[src/rtl/train_sequencer.sv]
// ---------------------------------------------------------------------------
// train_sequencer
//
// Purpose:
//    Sequences one training/inference pass through a chain of DEPTH
//    perceptron layers. A sample/target pair is accepted by valid/ready and
//    driven to layer 0. The sequencer then strobes fd_prop one layer per
//    cycle and captures the network output and its error against the target.
//    When training, it strobes bk_prop from the last layer back to layer 0.
//    It also generates the network reset pulse after power-up and an LFSR bit
//    that units sample while that reset is high to seed their control weight.
//
// Ports:
//    clk_in        clock
//    rst_n_in      asynchronous active-low reset
//    train_en      sampled at accept: 1 = run backward pass
//    sample_valid  sample/target offered
//    sample_ready  sequencer can accept (IDLE only)
//    sample_in     input vector for layer 0
//    target_in     desired network output
//    net_in        registered sample, drives layer-0 fin
//    net_out       last-layer fout
//    err_out       registered error, drives last-layer bin
//    fd_prop       one-hot forward strobe, bit k -> layer k
//    bk_prop       one-hot backward strobe, bit k -> layer k
//    net_rst_out   synchronous active-high reset to all units
//    oscillator    LFSR bit sampled by units during net_rst_out
//    result_valid  pass complete, result held
//    result_ready  consumer takes result
//    result_out    net_out captured at the end of the forward pass
//    result_miss   any lane of the result wrong
//    sample_count  accepted samples, saturating
//    error_count   passes with result_miss set, saturating
// ---------------------------------------------------------------------------
module train_sequencer #(
   parameter int DEPTH       = 4,
   parameter int WIDTH       = 3,
   parameter int INIT_CYCLES = 8,
   parameter int CNT_W       = 16
) (
   input  logic             clk_in,
   input  logic             rst_n_in,
   input  logic             train_en,
   input  logic             sample_valid,
   output logic             sample_ready,
   input  logic [WIDTH-1:0] sample_in,
   input  logic [WIDTH-1:0] target_in,
   output logic [WIDTH-1:0] net_in,
   input  logic [WIDTH-1:0] net_out,
   output logic [WIDTH-1:0] err_out,
   output logic [DEPTH-1:0] fd_prop,
   output logic [DEPTH-1:0] bk_prop,
   output logic             net_rst_out,
   output logic             oscillator,
   output logic             result_valid,
   input  logic             result_ready,
   output logic [WIDTH-1:0] result_out,
   output logic             result_miss,
   output logic [CNT_W-1:0] sample_count,
   output logic [CNT_W-1:0] error_count
);

   localparam int IDX_W  = (DEPTH > 1) ? $clog2(DEPTH) : 1;
   localparam int INIT_W = (INIT_CYCLES > 1) ? $clog2(INIT_CYCLES) : 1;

   localparam logic [IDX_W-1:0]  LAST_IDX  = IDX_W'(DEPTH - 1);
   localparam logic [INIT_W-1:0] INIT_LAST = INIT_W'(INIT_CYCLES - 1);

   typedef enum logic [2:0] {
      S_INIT,
      S_IDLE,
      S_FWD,
      S_ERR,
      S_BWD,
      S_DONE
   } state_t;

   state_t state;
   state_t state_next;

   logic [IDX_W-1:0]  idx;
   logic [INIT_W-1:0] init_cnt;
   logic [WIDTH-1:0]  target_q;
   logic              train_q;
   logic [7:0]        lfsr;
   logic [WIDTH-1:0]  err_now;
   logic              accept;
   logic              lfsr_fb;

   function automatic logic [CNT_W-1:0] sat_inc(input logic [CNT_W-1:0] v);
      return (&v) ? v : v + CNT_W'(1);
   endfunction

   assign accept     = sample_valid && sample_ready;
   assign err_now    = net_out ^ target_q;
   assign oscillator = lfsr[0];

   // x^8+x^6+x^5+x^4+1, left-shifting Fibonacci form; the new bit lands in
   // bit 0 so the oscillator sees a fresh value every cycle.
   assign lfsr_fb = lfsr[7] ^ lfsr[5] ^ lfsr[4] ^ lfsr[3];

   // State register. Reset is asynchronous so strobes fall the moment
   // rst_n_in drops, even in the middle of a pass.
   always_ff @(posedge clk_in or negedge rst_n_in) begin
      if (!rst_n_in) begin
         state <= S_INIT;
      end else begin
         state <= state_next;
      end
   end

   // Next-state logic. idx walks up through the layers in FWD and back down
   // in BWD; each layer gets exactly one strobe cycle.
   always_comb begin
      state_next = state;
      case (state)
         S_INIT: if (init_cnt == INIT_LAST) state_next = S_IDLE;
         S_IDLE: if (accept) state_next = S_FWD;
         S_FWD:  if (idx == LAST_IDX) state_next = S_ERR;
         S_ERR:  state_next = train_q ? S_BWD : S_DONE;
         S_BWD:  if (idx == '0) state_next = S_DONE;
         S_DONE: if (result_ready) state_next = S_IDLE;
         default: state_next = S_INIT;
      endcase
   end

   // Output decode. Strobes depend only on state and idx, so fd_prop and
   // bk_prop can never overlap and each is one-hot or zero.
   always_comb begin
      fd_prop      = '0;
      bk_prop      = '0;
      sample_ready = (state == S_IDLE);
      result_valid = (state == S_DONE);
      net_rst_out  = (state == S_INIT);
      for (int k = 0; k < DEPTH; k++) begin
         fd_prop[k] = (state == S_FWD) && (idx == IDX_W'(k));
         bk_prop[k] = (state == S_BWD) && (idx == IDX_W'(k));
      end
   end

   // Datapath: init counter, layer index, captured sample/target, the
   // result registers and the saturating statistics counters.
   always_ff @(posedge clk_in or negedge rst_n_in) begin
      if (!rst_n_in) begin
         init_cnt     <= '0;
         idx          <= '0;
         net_in       <= '0;
         target_q     <= '0;
         train_q      <= 1'b0;
         err_out      <= '0;
         result_out   <= '0;
         result_miss  <= 1'b0;
         sample_count <= '0;
         error_count  <= '0;
      end else begin
         case (state)
            S_INIT: begin
               if (init_cnt != INIT_LAST) init_cnt <= init_cnt + INIT_W'(1);
            end
            S_IDLE: begin
               if (accept) begin
                  net_in       <= sample_in;
                  target_q     <= target_in;
                  train_q      <= train_en;
                  idx          <= '0;
                  sample_count <= sat_inc(sample_count);
               end
            end
            S_FWD: begin
               if (idx != LAST_IDX) idx <= idx + IDX_W'(1);
            end
            S_ERR: begin
               // Last layer registered its output on the previous strobe,
               // so net_out is settled here.
               result_out  <= net_out;
               err_out     <= err_now;
               result_miss <= |err_now;
               idx         <= LAST_IDX;
               // Inference goes straight to DONE, so count the miss now.
               if (!train_q && (|err_now)) error_count <= sat_inc(error_count);
            end
            S_BWD: begin
               if (idx != '0) begin
                  idx <= idx - IDX_W'(1);
               end else if (result_miss) begin
                  error_count <= sat_inc(error_count);
               end
            end
            default: begin
            end
         endcase
      end
   end

   // Oscillator LFSR free-runs in every state once out of reset.
   always_ff @(posedge clk_in or negedge rst_n_in) begin
      if (!rst_n_in) begin
         lfsr <= 8'h01;
      end else begin
         lfsr <= {lfsr[6:0], lfsr_fb};
      end
   end

endmodule

[config.mk]
export PLATFORM = ihp-sg13g2
export DESIGN_NAME = train_sequencer
export DESIGN_NICKNAME = d
export VERILOG_FILES = /design/src/rtl/train_sequencer.sv
export SDC_FILE = /design/constraint.sdc
export NUM_CORES = 1
export LEC_CHECK = 0
export ABC_AREA = 0
export BUFFER_PORTS_ARGS = -buffer_cell sg13g2_buf_2
export CORE_AREA = 20 20 119 122
export CTS_BUF_LIST = sg13g2_buf_8
export CTS_CLUSTER_DIAMETER = 120
export DETAILED_ROUTE_END_ITERATION = 8
export DIE_AREA = 0 0 139 142
export GPL_TIMING_DRIVEN = 0
export HOLD_SLACK_MARGIN = 0.02
export PLACE_DENSITY = 0.81
export REMOVE_ABC_BUFFERS = 1
export SYNTH_ARGS = -nofsm -noshare
export SYNTH_HDL_FRONTEND = slang
export SYNTH_SLANG_ARGS = --single-unit
[constraint.sdc]
create_clock -name clk_in -period 2.4 [get_ports clk_in]
set_input_delay 0.72 -clock clk_in [delete_from_list [all_inputs] [get_ports clk_in]]
set_output_delay 0.72 -clock clk_in [all_outputs]
set_load 0.1 [all_outputs]
==> metrics.cfg, run 1 <==
[final_layout]
final_common_cell=buf_2
n_antenna_cell=0
mostFrequentLayoutCells=buf_2 (67), dfrbpq_1 (62), nand2_1 (26), nor2_1 (23), buf_1 (23)
area_delta_synth_final_pct=20.89
drive_above_1_share=0.2267
nets=389
final_util=0.6537

[logic_synthesis]
synth_ff_type=dfrbpq_1
synth.distinct_cells=28
syn_inst=275
ys_ff_latch=62
synth_area_per_cell_sq_um=19.01
netlist_area_sq_mm=0.005229
yosys_warnings=1
yosysSeqAreaShare=0.5809

[worst_setup_path]
worstPathRequired_ns=1.68
cp.arrival_ns=1.28
reg2reg_to=error_count[12]
worstSetupPathType=reg2out
r2r_slack_ns=0.41
rr_startpoint=state[1]
critPathCaptureType=primary output
rr_worst_depth=9
cp-endpoint=fd_prop[3]
startpoint=state[0]
critical_path_peak_fanout=8
start_kind=register

[cts]
clk_path_buf_depth=2
cts_max_level=4
cts_setup_buffers=0
cts_tree=done
cts-root-buf=buf_8
clkTransAtPathRegs_ns=0.03
holdBufCountCts=0
cts_sinks=62
cts.repair.resized=0
cts_made_buffers=17
clock_latency_ns=0.22

[routing]
first_pass_iters=4
drc=0
vias=2144
ant_nets=0
wirelength_mm=9.217
vias_per_cell=5.717
routed-wl-metal4_microns=25
dr.first_iter.drc_count=92
wl_metal2_mm=4.961
dr_wl_metal3_mm=4.230
wire_per_inst_microns=24.58

[die]
dieArea_sq_mm=0.01974
chipWidth_microns=139
nWellTaps=0
initial_core_util=0.5407
io-pin-count=68
fp-row-count=26
coreArea_sq_mm=0.009671
die_height_microns=142

[status]
violations=fanout limit
status=finished with violations

[grt]
grt_overflow=0
gr-usage-all-layers=0.06766
grt_pass1_vias=2266
antenna_found_initial=0
grt_max_degree=17
grt_pass1_wl_mm=14.43

[sta]
skew_ns=0.005460
drv_fanout=1
tightest_slew_ns=0.3378
rsz0062_at_grt=false
hold_viol_final=0
slew_viol_final=0
min_period_ns=2.005
setup_viol=0
fin_setup_tns_ns=0
setup_ws_ns=0.3953
fmax_mhz=498.8
max_slew_margin=0.8653
timing.final.crit_share=0.8353

[power_and_ir_drop]
cellPowerDensity_mw_per_mm2=677.8
power.leakage_nw=252.7
vdd_ir_drop_max_mv=6.246
power_mw=4.285

[run]
maxCapViolCount=0

[place]
io_buffer_count=67
hpwl_mm=7.255
place.gp.congestion=0.5314
post-place-ws_ns=0.3618

[hold_path]
worstHoldPathType=reg2reg

-- report_power, final --
group | internal, mW | switching (mW) | total (mW)
registers | 1.76 | 0.117 | 1.88
clock network | 0.516 | 0.279 | 0.795
logic | 0.424 | 1.19 | 1.61
-- worst min-delay path by stage --
stage          startpoint      end  slack (ns)  depth (start not counted)
6_report          lfsr[1]  lfsr[2]        0.20                          0
5_1_grt           lfsr[2]  lfsr[3]        0.20                          0
4_1_cts           lfsr[1]  lfsr[2]        0.20                          0
3_5_place_dp      lfsr[6]  lfsr[7]        0.19                          0
3_3_place_gp      lfsr[2]  lfsr[3]        0.19                          0
2_1_floorplan     lfsr[1]  lfsr[2]        0.18                          0
-- synth_stat cells, types with 4 or more instances --
master / instances / area share
xnor2_1: 16 / 0.044
nor4_1: 6 / 0.012
nand2b_1: 7 / 0.012
xor2_1: 10 / 0.028
buf_1: 4 / 0.0056
nor2_1: 23 / 0.032
and2_1: 12 / 0.021
mux2_1: 20 / 0.069
dfrbpq_1: 62 / 0.58
o21ai_1: 10 / 0.017
nand3_1: 8 / 0.014
a21oi_1: 5 / 0.0087
nor3_1: 17 / 0.029
inv_1: 18 / 0.019
nand2_1: 26 / 0.036
nand4_1: 9 / 0.019
nor2b_1: 6 / 0.010
-- flip-flops by register name, summed over array words and instances, names as in the netlist --
signal and count:
error_count 16, sample_count 16, lfsr 8, err_out 3, init_cnt 3, net_in 3, result_out 3, state 3
target_q 3, idx 2, result_miss 1, train_q 1
-- area by class of cell --
class	count	area [sq um]
Fill cell	463	3349
Sequential cell	62	3037
Multi-Input combinational cell	186	1999
Timing Repair Buffer	90	774.7
Clock buffer	17	401.0
Inverter	18	97.98
Clock inverter	2	10.89
-- per-stage QoR --
step	area [sq um]	hold WS (ns)	cells
after floorplan	5135	0.1836	266
after global placement	5743	0.1860	333
after detailed placement	5910	0.1854	356
after CTS	6321	0.1977	375
after global routing	6321	0.2008	375
final	6321	0.1951	375
-- worst max-delay path, cell delays in order, from the launching register on --
cell      delay (ns)
dfrbpq_1        0.17
buf_1           0.11
buf_1           0.15
inv_1           0.10
nand2_1         0.15
nor2_1          0.13
buf_2           0.25
-- cells by family (layout without fill, tap and decap cells) --
family / Yosys count / in the layout / share of synthesized area
XOR/XNOR: 26 / 26 / 0.07217
AO/OA/AOI/OAI: 19 / 19 / 0.03538
AND/OR/NAND/NOR: 121 / 121 / 0.2054
buffers and inverters: 27 / 127 / 0.03678
multiplexers: 20 / 20 / 0.06940
flip-flops: 62 / 62 / 0.5809
-- per-layer routing --
layer	global-route usage	share of wire	vias up
Metal4	0	0.0027	0
Metal3	0.1072	0.46	12
Metal2	0.1722	0.54	949
Metal5	0	0	-
Metal1	-	-	1183
Power figures use the tool's default switching activity.
==> run 2: changes to the inputs <==
- CORE_AREA: 20 20 119 122 -> 20 20 124 127
- DIE_AREA: 0 0 139 142 -> 0 0 144 147
- PLACE_DENSITY: 0.81 -> 0.77
- clock period: 2.4 -> 1.7 ns (I/O delays scaled with it)
==> run 2 against run 1 <==
- the flow still finishes with violations (fanout limit)
- count of clock-buffer cells in the layout stayed put
- register-to-register slack worse by 0.24 ns
- die area is 7.2% higher
- worst setup slack worse by 0.30 ns
- clock power is 42% higher
- sequential share of layout area is 1.9 points lower
- final cell count is 2.4% higher
- critical path depth is 1 higher
- first-iteration DRC count is 26% higher
==> metrics.cfg, run 2 (synthesized netlist as in run 1, its figures left out) <==
[sta]
max_slew_margin=0.8614  ; -0.003841
fmax_mhz=622.9
hold_viol_final=0  ; unchanged
slew_viol_final=0  ; unchanged
tightest_slew_ns=0.3474  ; +0.009633 ns
skew_ns=0.003856  ; -0.001604 ns
rsz0062_at_grt=false
setup_viol=0  ; unchanged
drv_fanout=1  ; unchanged
min_period_ns=1.605
fin_setup_tns_ns=0  ; unchanged
timing.final.crit_share=0.9443
hold_slack_ns=0.1947  ; -0.0004760 ns

[run]
maxCapViolCount=0  ; unchanged

[worst_setup_path]
reg2reg_to=error_count[3]
crit_buf_inv=5  ; +1
crit_chain=buf_2 -> buf_4 -> inv_2 -> nand2_2 -> buf_1 -> nor3_2 -> buf_8
cp.arrival_ns=1.10  ; -0.18 ns
worstSetupPathType=reg2out
crit_slowest_cell=dfrbpq_1
max_stage_delay_ns=0.18  ; -0.07 ns
start_kind=register
worstPathRequired_ns=1.19  ; -0.49 ns
critical_path_peak_fanout=8  ; unchanged
rr_worst_depth=10  ; +1
crit_family=buffers and inverters
critPathCaptureType=primary output
rr_startpoint=state[0]
r2r_slack_ns=0.17  ; -0.24 ns

[routing]
vias=2243  ; +4.6%
first_pass_iters=4  ; unchanged
dr.first_iter.drc_count=116  ; +26%
routed-wl-metal4_microns=112  ; +350%
wirelength_mm=9.720  ; +5.5%
ant_nets=0  ; unchanged
dr_wl_metal3_mm=4.248  ; +0.43%
wire_per_inst_microns=25.31  ; +3.0%
wl_metal2_mm=5.360  ; +8.0%
vias_per_cell=5.841  ; +2.2%
drc=0  ; unchanged

[cts]
cts_made_buffers=17  ; unchanged
clk_path_buf_depth=2  ; unchanged
cts_sinks=62  ; unchanged
clkTransAtPathRegs_ns=0.03  ; about the same
cts_tree=done
holdBufCountCts=0  ; unchanged
cts-root-buf=buf_8
clock_latency_ns=0.22  ; about the same
cts_max_level=4  ; unchanged

[place]
place.gp.congestion=0.5477  ; +3.1%
place_area_sq_mm=0.005910  ; unchanged
hpwl_mm=7.389  ; +1.8%
io_buffer_count=67  ; unchanged

[die]
fp-row-count=27  ; +3.8%
initial_core_util=0.4942  ; -0.04654
nWellTaps=0  ; unchanged
chipWidth_microns=144  ; +3.6%
die_height_microns=147  ; +3.5%
dieArea_sq_mm=0.02117  ; +7.2%
coreArea_sq_mm=0.01058  ; +9.4%
io-pin-count=68  ; unchanged

[status]
violations=fanout limit
status=finished with violations

[hold_path]
worstHoldPathType=reg2reg
hold_start=lfsr[1]
holdPathStages=0  ; unchanged
hold_path_end=lfsr[2]

[final_layout]
nets=398  ; +2.3%
postLayoutCellArea_sq_mm=0.006583  ; +4.1%
final_common_cell=dfrbpq_1
n_antenna_cell=0  ; unchanged
fillers=525  ; +13%
multi_input_area_sq_mm=0.002063  ; +3.2%
area_delta_synth_final_pct=25.88
mostFrequentLayoutCells=dfrbpq_1 (62), buf_2 (61), buf_1 (26), nand2_1 (25), buf_8 (23)
final_util=0.6221  ; -0.03157
drive_above_1_share=0.2656  ; +0.03896
top_regs=error_count: 16 flops, sample_count: 16 flops, lfsr: 8 flops
regArea_sq_mm=0.003037  ; unchanged

[grt]
grt_overflow=0  ; unchanged
grt_max_degree=17  ; unchanged
grt_pass1_vias=2354  ; +3.9%
gr-usage-all-layers=0.06386  ; -0.003790
grt_pass1_wl_mm=14.92  ; +3.4%
antenna_found_initial=0  ; unchanged

[power_and_ir_drop]
power.leakage_nw=297.2  ; +18%
vdd_ir_drop_max_mv=8.448  ; +35%
cellPowerDensity_mw_per_mm2=943.0  ; +39%

-- run 2: cell type report --
class	count	area share
Clock inverter	2	0.001654
Inverter	18	0.01516
Clock buffer	17	0.06092
Sequential cell	62	0.4614
Multi-Input combinational cell	186	0.3134
Timing Repair Buffer	99	0.1475
-- run 2: power breakdown --
part / internal, mW / switching [mW] / total [mW]
clock: 0.728 / 0.404 / 1.13
combinational: 0.687 / 1.72 / 2.41
sequential: 2.48 / 0.181 / 2.66
-- run 2: worst max path at each step --
| stage | from | end | slack, ns | cells past startpoint |
|---|---|---|---|---|
| after detailed placement | state[0] | error_count[12] | -0.29 | 9 |
| after floorplan | state[0] | error_count[12] | -0.43 | 6 |
| after global placement | state[0] | error_count[12] | -0.31 | 6 |
| after CTS | state[1] | bk_prop[2] | -0.005 | 6 |
| final | state[0] | fd_prop[1] | 0.09 | 7 |
| after global routing | state[2] | bk_prop[2] | 0.03 | 5 |
-- run 2: worst reg2reg max path: stages, from the launching register on --
cell and delay (ns):
dfrbpq_1 0.18, buf_2 0.13, buf_4 0.14, nand3b_1 0.10, buf_4 0.13, o21ai_1 0.06, and2_1 0.13, nand3b_1 0.23
buf_1 0.13, nor2_1 0.08, xnor2_1 0.10
-- run 2: per-stage QoR --
| step | worst slack, ns | instances | power, mW |
|---|---|---|---|
| after CTS | -0.005105 | 379 | 6.173 |
| after floorplan | -0.4312 | 266 | 4.430 |
| after detailed placement | -0.2938 | 356 | 4.958 |
| final | 0.09467 | 384 | 6.207 |
| after global routing | 0.02592 | 384 | 6.451 |
| after global placement | -0.3102 | 333 | 4.858 |
-- run 2: metal layers --
| layer | global-route usage | share of wire | up-vias |
|---|---|---|---|
| Metal2 | 0.1634 | 0.55 | 1009 |
| Metal4 | 0 | 0.012 | 0 |
| Metal5 | 0 | 0 | - |
| Metal3 | 0.1004 | 0.44 | 35 |
| Metal1 | - | - | 1199 |
-- run 2: repair_timing --
action                                  CTS  global route
resized for setup                        26             8
endpoints found under the setup margin   26            27
endpoints found under the hold margin     0             0
pin swaps                                 3             3
setup buffers                             4             6
==> run 3: changes to the inputs <==
- ABC_AREA: 0 -> 1
- CORE_AREA: 20 20 124 127 -> 20 20 122 125
- DIE_AREA: 0 0 144 147 -> 0 0 142 145
- PLACE_DENSITY: 0.77 -> 0.86
==> run 3 against run 2 <==
- the run still ends with fanout limit unresolved
- maximum frequency down 4.5%
- synthesized area down 2.8%
- clock power about the same
- first-iteration DRC count up 22%
- core utilization down 1.0 points
- non-clock buffer count down 4
- final cell count down 0.26%
- worst setup slack worse by 0.075 ns
- critical endpoint is now bk_prop[3]
==> metrics.cfg, run 3 <==
[grt]
gr-usage-all-layers=0.06498  ; +0.001115
grt_pass1_vias=2307  ; -2.0%
grt_max_degree=17  ; unchanged
grt_overflow=0  ; unchanged
grt_pass1_wl_mm=14.70  ; -1.4%
antenna_found_initial=0  ; unchanged

[die]
chipWidth_microns=142  ; -1.4%
dieArea_sq_mm=0.02059  ; -2.7%
io-pin-count=68  ; unchanged
nWellTaps=0  ; unchanged
die_height_microns=145  ; -1.4%
initial_core_util=0.4893  ; -0.004827
fp-row-count=27  ; unchanged
coreArea_sq_mm=0.01039  ; -1.9%

[status]
status=finished with violations
violations=fanout limit

[cts]
clk_path_buf_depth=2  ; unchanged
cts_sinks=62  ; unchanged
cts_made_buffers=17  ; unchanged
clock_latency_ns=0.22  ; about the same
clkTransAtPathRegs_ns=0.03  ; about the same
holdBufCountCts=0  ; unchanged
cts_max_level=4  ; unchanged
cts-root-buf=buf_8
cts_tree=done

[logic_synthesis]
synth_area_per_cell_sq_um=18.68  ; -1.7%
yosysSeqAreaShare=0.5976  ; +0.01679
yosys.area.top_type=dfrbpq_1
netlist_area_sq_mm=0.005082  ; -2.8%
synth_ff_type=dfrbpq_1
yosys_warnings=1  ; unchanged
synth.distinct_cells=27  ; -3.6%
syn_inst=272  ; -1.1%
yosysTopAreaCellShare=0.5976  ; +0.01679
synth_common_cells=dfrbpq_1 (62), inv_1 (31), nand2_1 (25)
ys_ff_latch=62  ; unchanged
synth.most_common_cell=dfrbpq_1
yosys-top-cells-area=dfrbpq_1 (60%), xnor2_1 (6.6%), mux2_1 (3.9%)

[final_layout]
postLayoutCellArea_sq_mm=0.006352  ; -3.5%
top_regs=error_count: 16 flops, sample_count: 16 flops, lfsr: 8 flops
n_antenna_cell=0  ; unchanged
fillers=514  ; -2.1%
area_delta_synth_final_pct=24.99
final_common_cell=buf_2
nets=397  ; -0.25%
mostFrequentLayoutCells=buf_2 (69), dfrbpq_1 (59), inv_1 (32), nand2_1 (25), xnor2_1 (23)
drive_above_1_share=0.3055  ; +0.03986

[sta]
fmax_mhz=595.2  ; -4.5%
skew_ns=0.002244  ; -0.001612 ns
max_slew_margin=0.8996  ; +0.03818
timing.final.crit_share=0.9884  ; +0.04406
setup_viol=0  ; unchanged
min_period_ns=1.680  ; +0.07491 ns
hold_slack_ns=0.1921  ; -0.002594 ns
hold_viol_final=0  ; unchanged
slew_viol_final=0  ; unchanged
drv_fanout=1  ; unchanged
tightest_slew_ns=0.2517  ; -0.09574 ns

[routing]
ant_nets=0  ; unchanged
dr.first_iter.drc_count=141  ; +22%
first_pass_iters=4  ; unchanged
vias_per_cell=5.611  ; -3.9%
wire_per_inst_microns=25.25  ; -0.25%
drc=0  ; unchanged
wirelength_mm=9.670  ; -0.51%
vias=2149  ; -4.2%

[hold_path]
worstHoldPathType=reg2reg

[worst_setup_path]
start_kind=register
crit_slowest_cell=buf_4
critical_path_peak_fanout=5  ; -3
cp.arrival_ns=1.17  ; +0.07 ns
max_stage_delay_ns=0.24  ; +0.06 ns
worstSetupPathType=reg2out
critPathCaptureType=primary output
crit_chain=inv_4 -> nor3_2 -> inv_1 -> nor3_1 -> buf_4
worstPathRequired_ns=1.19  ; about the same

[place]
place_area_sq_mm=0.005759  ; -2.5%
place.gp.congestion=0.5204  ; -5.0%
hpwl_mm=7.204  ; -2.5%
io_buffer_count=67  ; unchanged

[run]
maxCapViolCount=0  ; unchanged

[power_and_ir_drop]
internal_power_mw=3.743  ; -4.0%
pwr-share-clk=0.192  ; +0.010
power.leakage_nw=298.4  ; +0.42%
cellPowerDensity_mw_per_mm2=921.2  ; -2.3%
vdd_ir_drop_max_mv=10.46  ; +24%
switchingPower_mw=2.108  ; -8.6%
p_comb_frac=0.351  ; -0.037
p_sw_frac=0.3603  ; -0.01144
seqPwrFrac=0.457  ; +0.028

## run 3: cell count changes after synthesis, sizes merged, moves of 7 or more
cell	before	now
a21oi	5	14
and2	12	0
inv	18	35
mux2	20	11
nand4	9	1
xnor2	16	23
## run 3: power by group through the flow
stage,clock [mW],combinational [mW],sequential [mW]
after floorplan,0,0.775,3.45
final,1.12,2.06,2.67
after global placement,0,1.95,2.66
after detailed placement,0,2.00,2.68
after CTS,1.14,2.03,2.66
after global routing,1.20,2.19,2.71
## run 3: repair_timing
action / CTS / global route
endpoints found under the hold margin: 0 / 0
setup endpoints to repair: 11 / 20
setup buffers: 6 / 8
resized for setup: 2 / 17
pin swaps: 2 / 3
## run 3: kinds of logic after synthesis
group	count (synthesis)	synth area share
and+or+nand+nor	103	0.1817
DFF	62	0.5976
muxes	11	0.03927
buffers and inverters	38	0.04748
AOI/OAI and AO/OA	30	0.05390
xor gates and xnor gates	28	0.07997
## run 3: worst max-delay path: cells and delay by family, from the launching register on
family / cells / cell delay, ns
buffers and inverters: 3 / 0.38
and+or+nand+nor: 2 / 0.36
DFF: 1 / 0.21
## run 3: layout make-up
class / count / area (sq um) / share of cell area
Clock buffer: 17 / 401.0 / 0.06312
Multi-Input combinational cell: 172 / 1818 / 0.2862
Timing Repair Buffer: 95 / 876.4 / 0.1380
Sequential cell: 62 / 3043 / 0.4790
Inverter: 35 / 203.2 / 0.03199
Clock inverter: 2 / 10.89 / 0.001714
## run 3: final timing paths
| check | start | end | slack [ns] | cells after the start |
|---|---|---|---|---|
| setup reg to reg | error_count[0] | error_count[14] | 0.03 | 12 |
| max in group asynchronous | rst_n_in | error_count[5] | 0.52 | 4 |
| min in group asynchronous | rst_n_in | error_count[7] | 0.60 | 2 |
| setup / recovery | state[2] | bk_prop[3] | 0.02 | 5 |
| hold reg to reg | lfsr[2] | lfsr[3] | 0.19 | 0 |
| hold / removal | lfsr[2] | lfsr[3] | 0.19 | 0 |
## run 3: metal layers
layer | wire [microns] | GRT usage
Metal5 | 0 | 0
Metal4 | 262 | 0
Metal2 | 5562 | 0.1667
Metal3 | 3844 | 0.1002
## run 3: metrics by stage
stage	instances	util	setup TNS (ns)	setup slack, ns	total power, mW
global route	383	0.6116	-0.2100	-0.07014	6.109
floorplan	269	-	-8.464	-0.4251	4.229
CTS	375	0.5980	0	0.005796	5.841
finish	383	0.6116	0	0.01977	5.852
global placement	336	0.5440	-3.726	-0.3343	4.607
detailed placement	351	0.5545	-0.9990	-0.2151	4.680
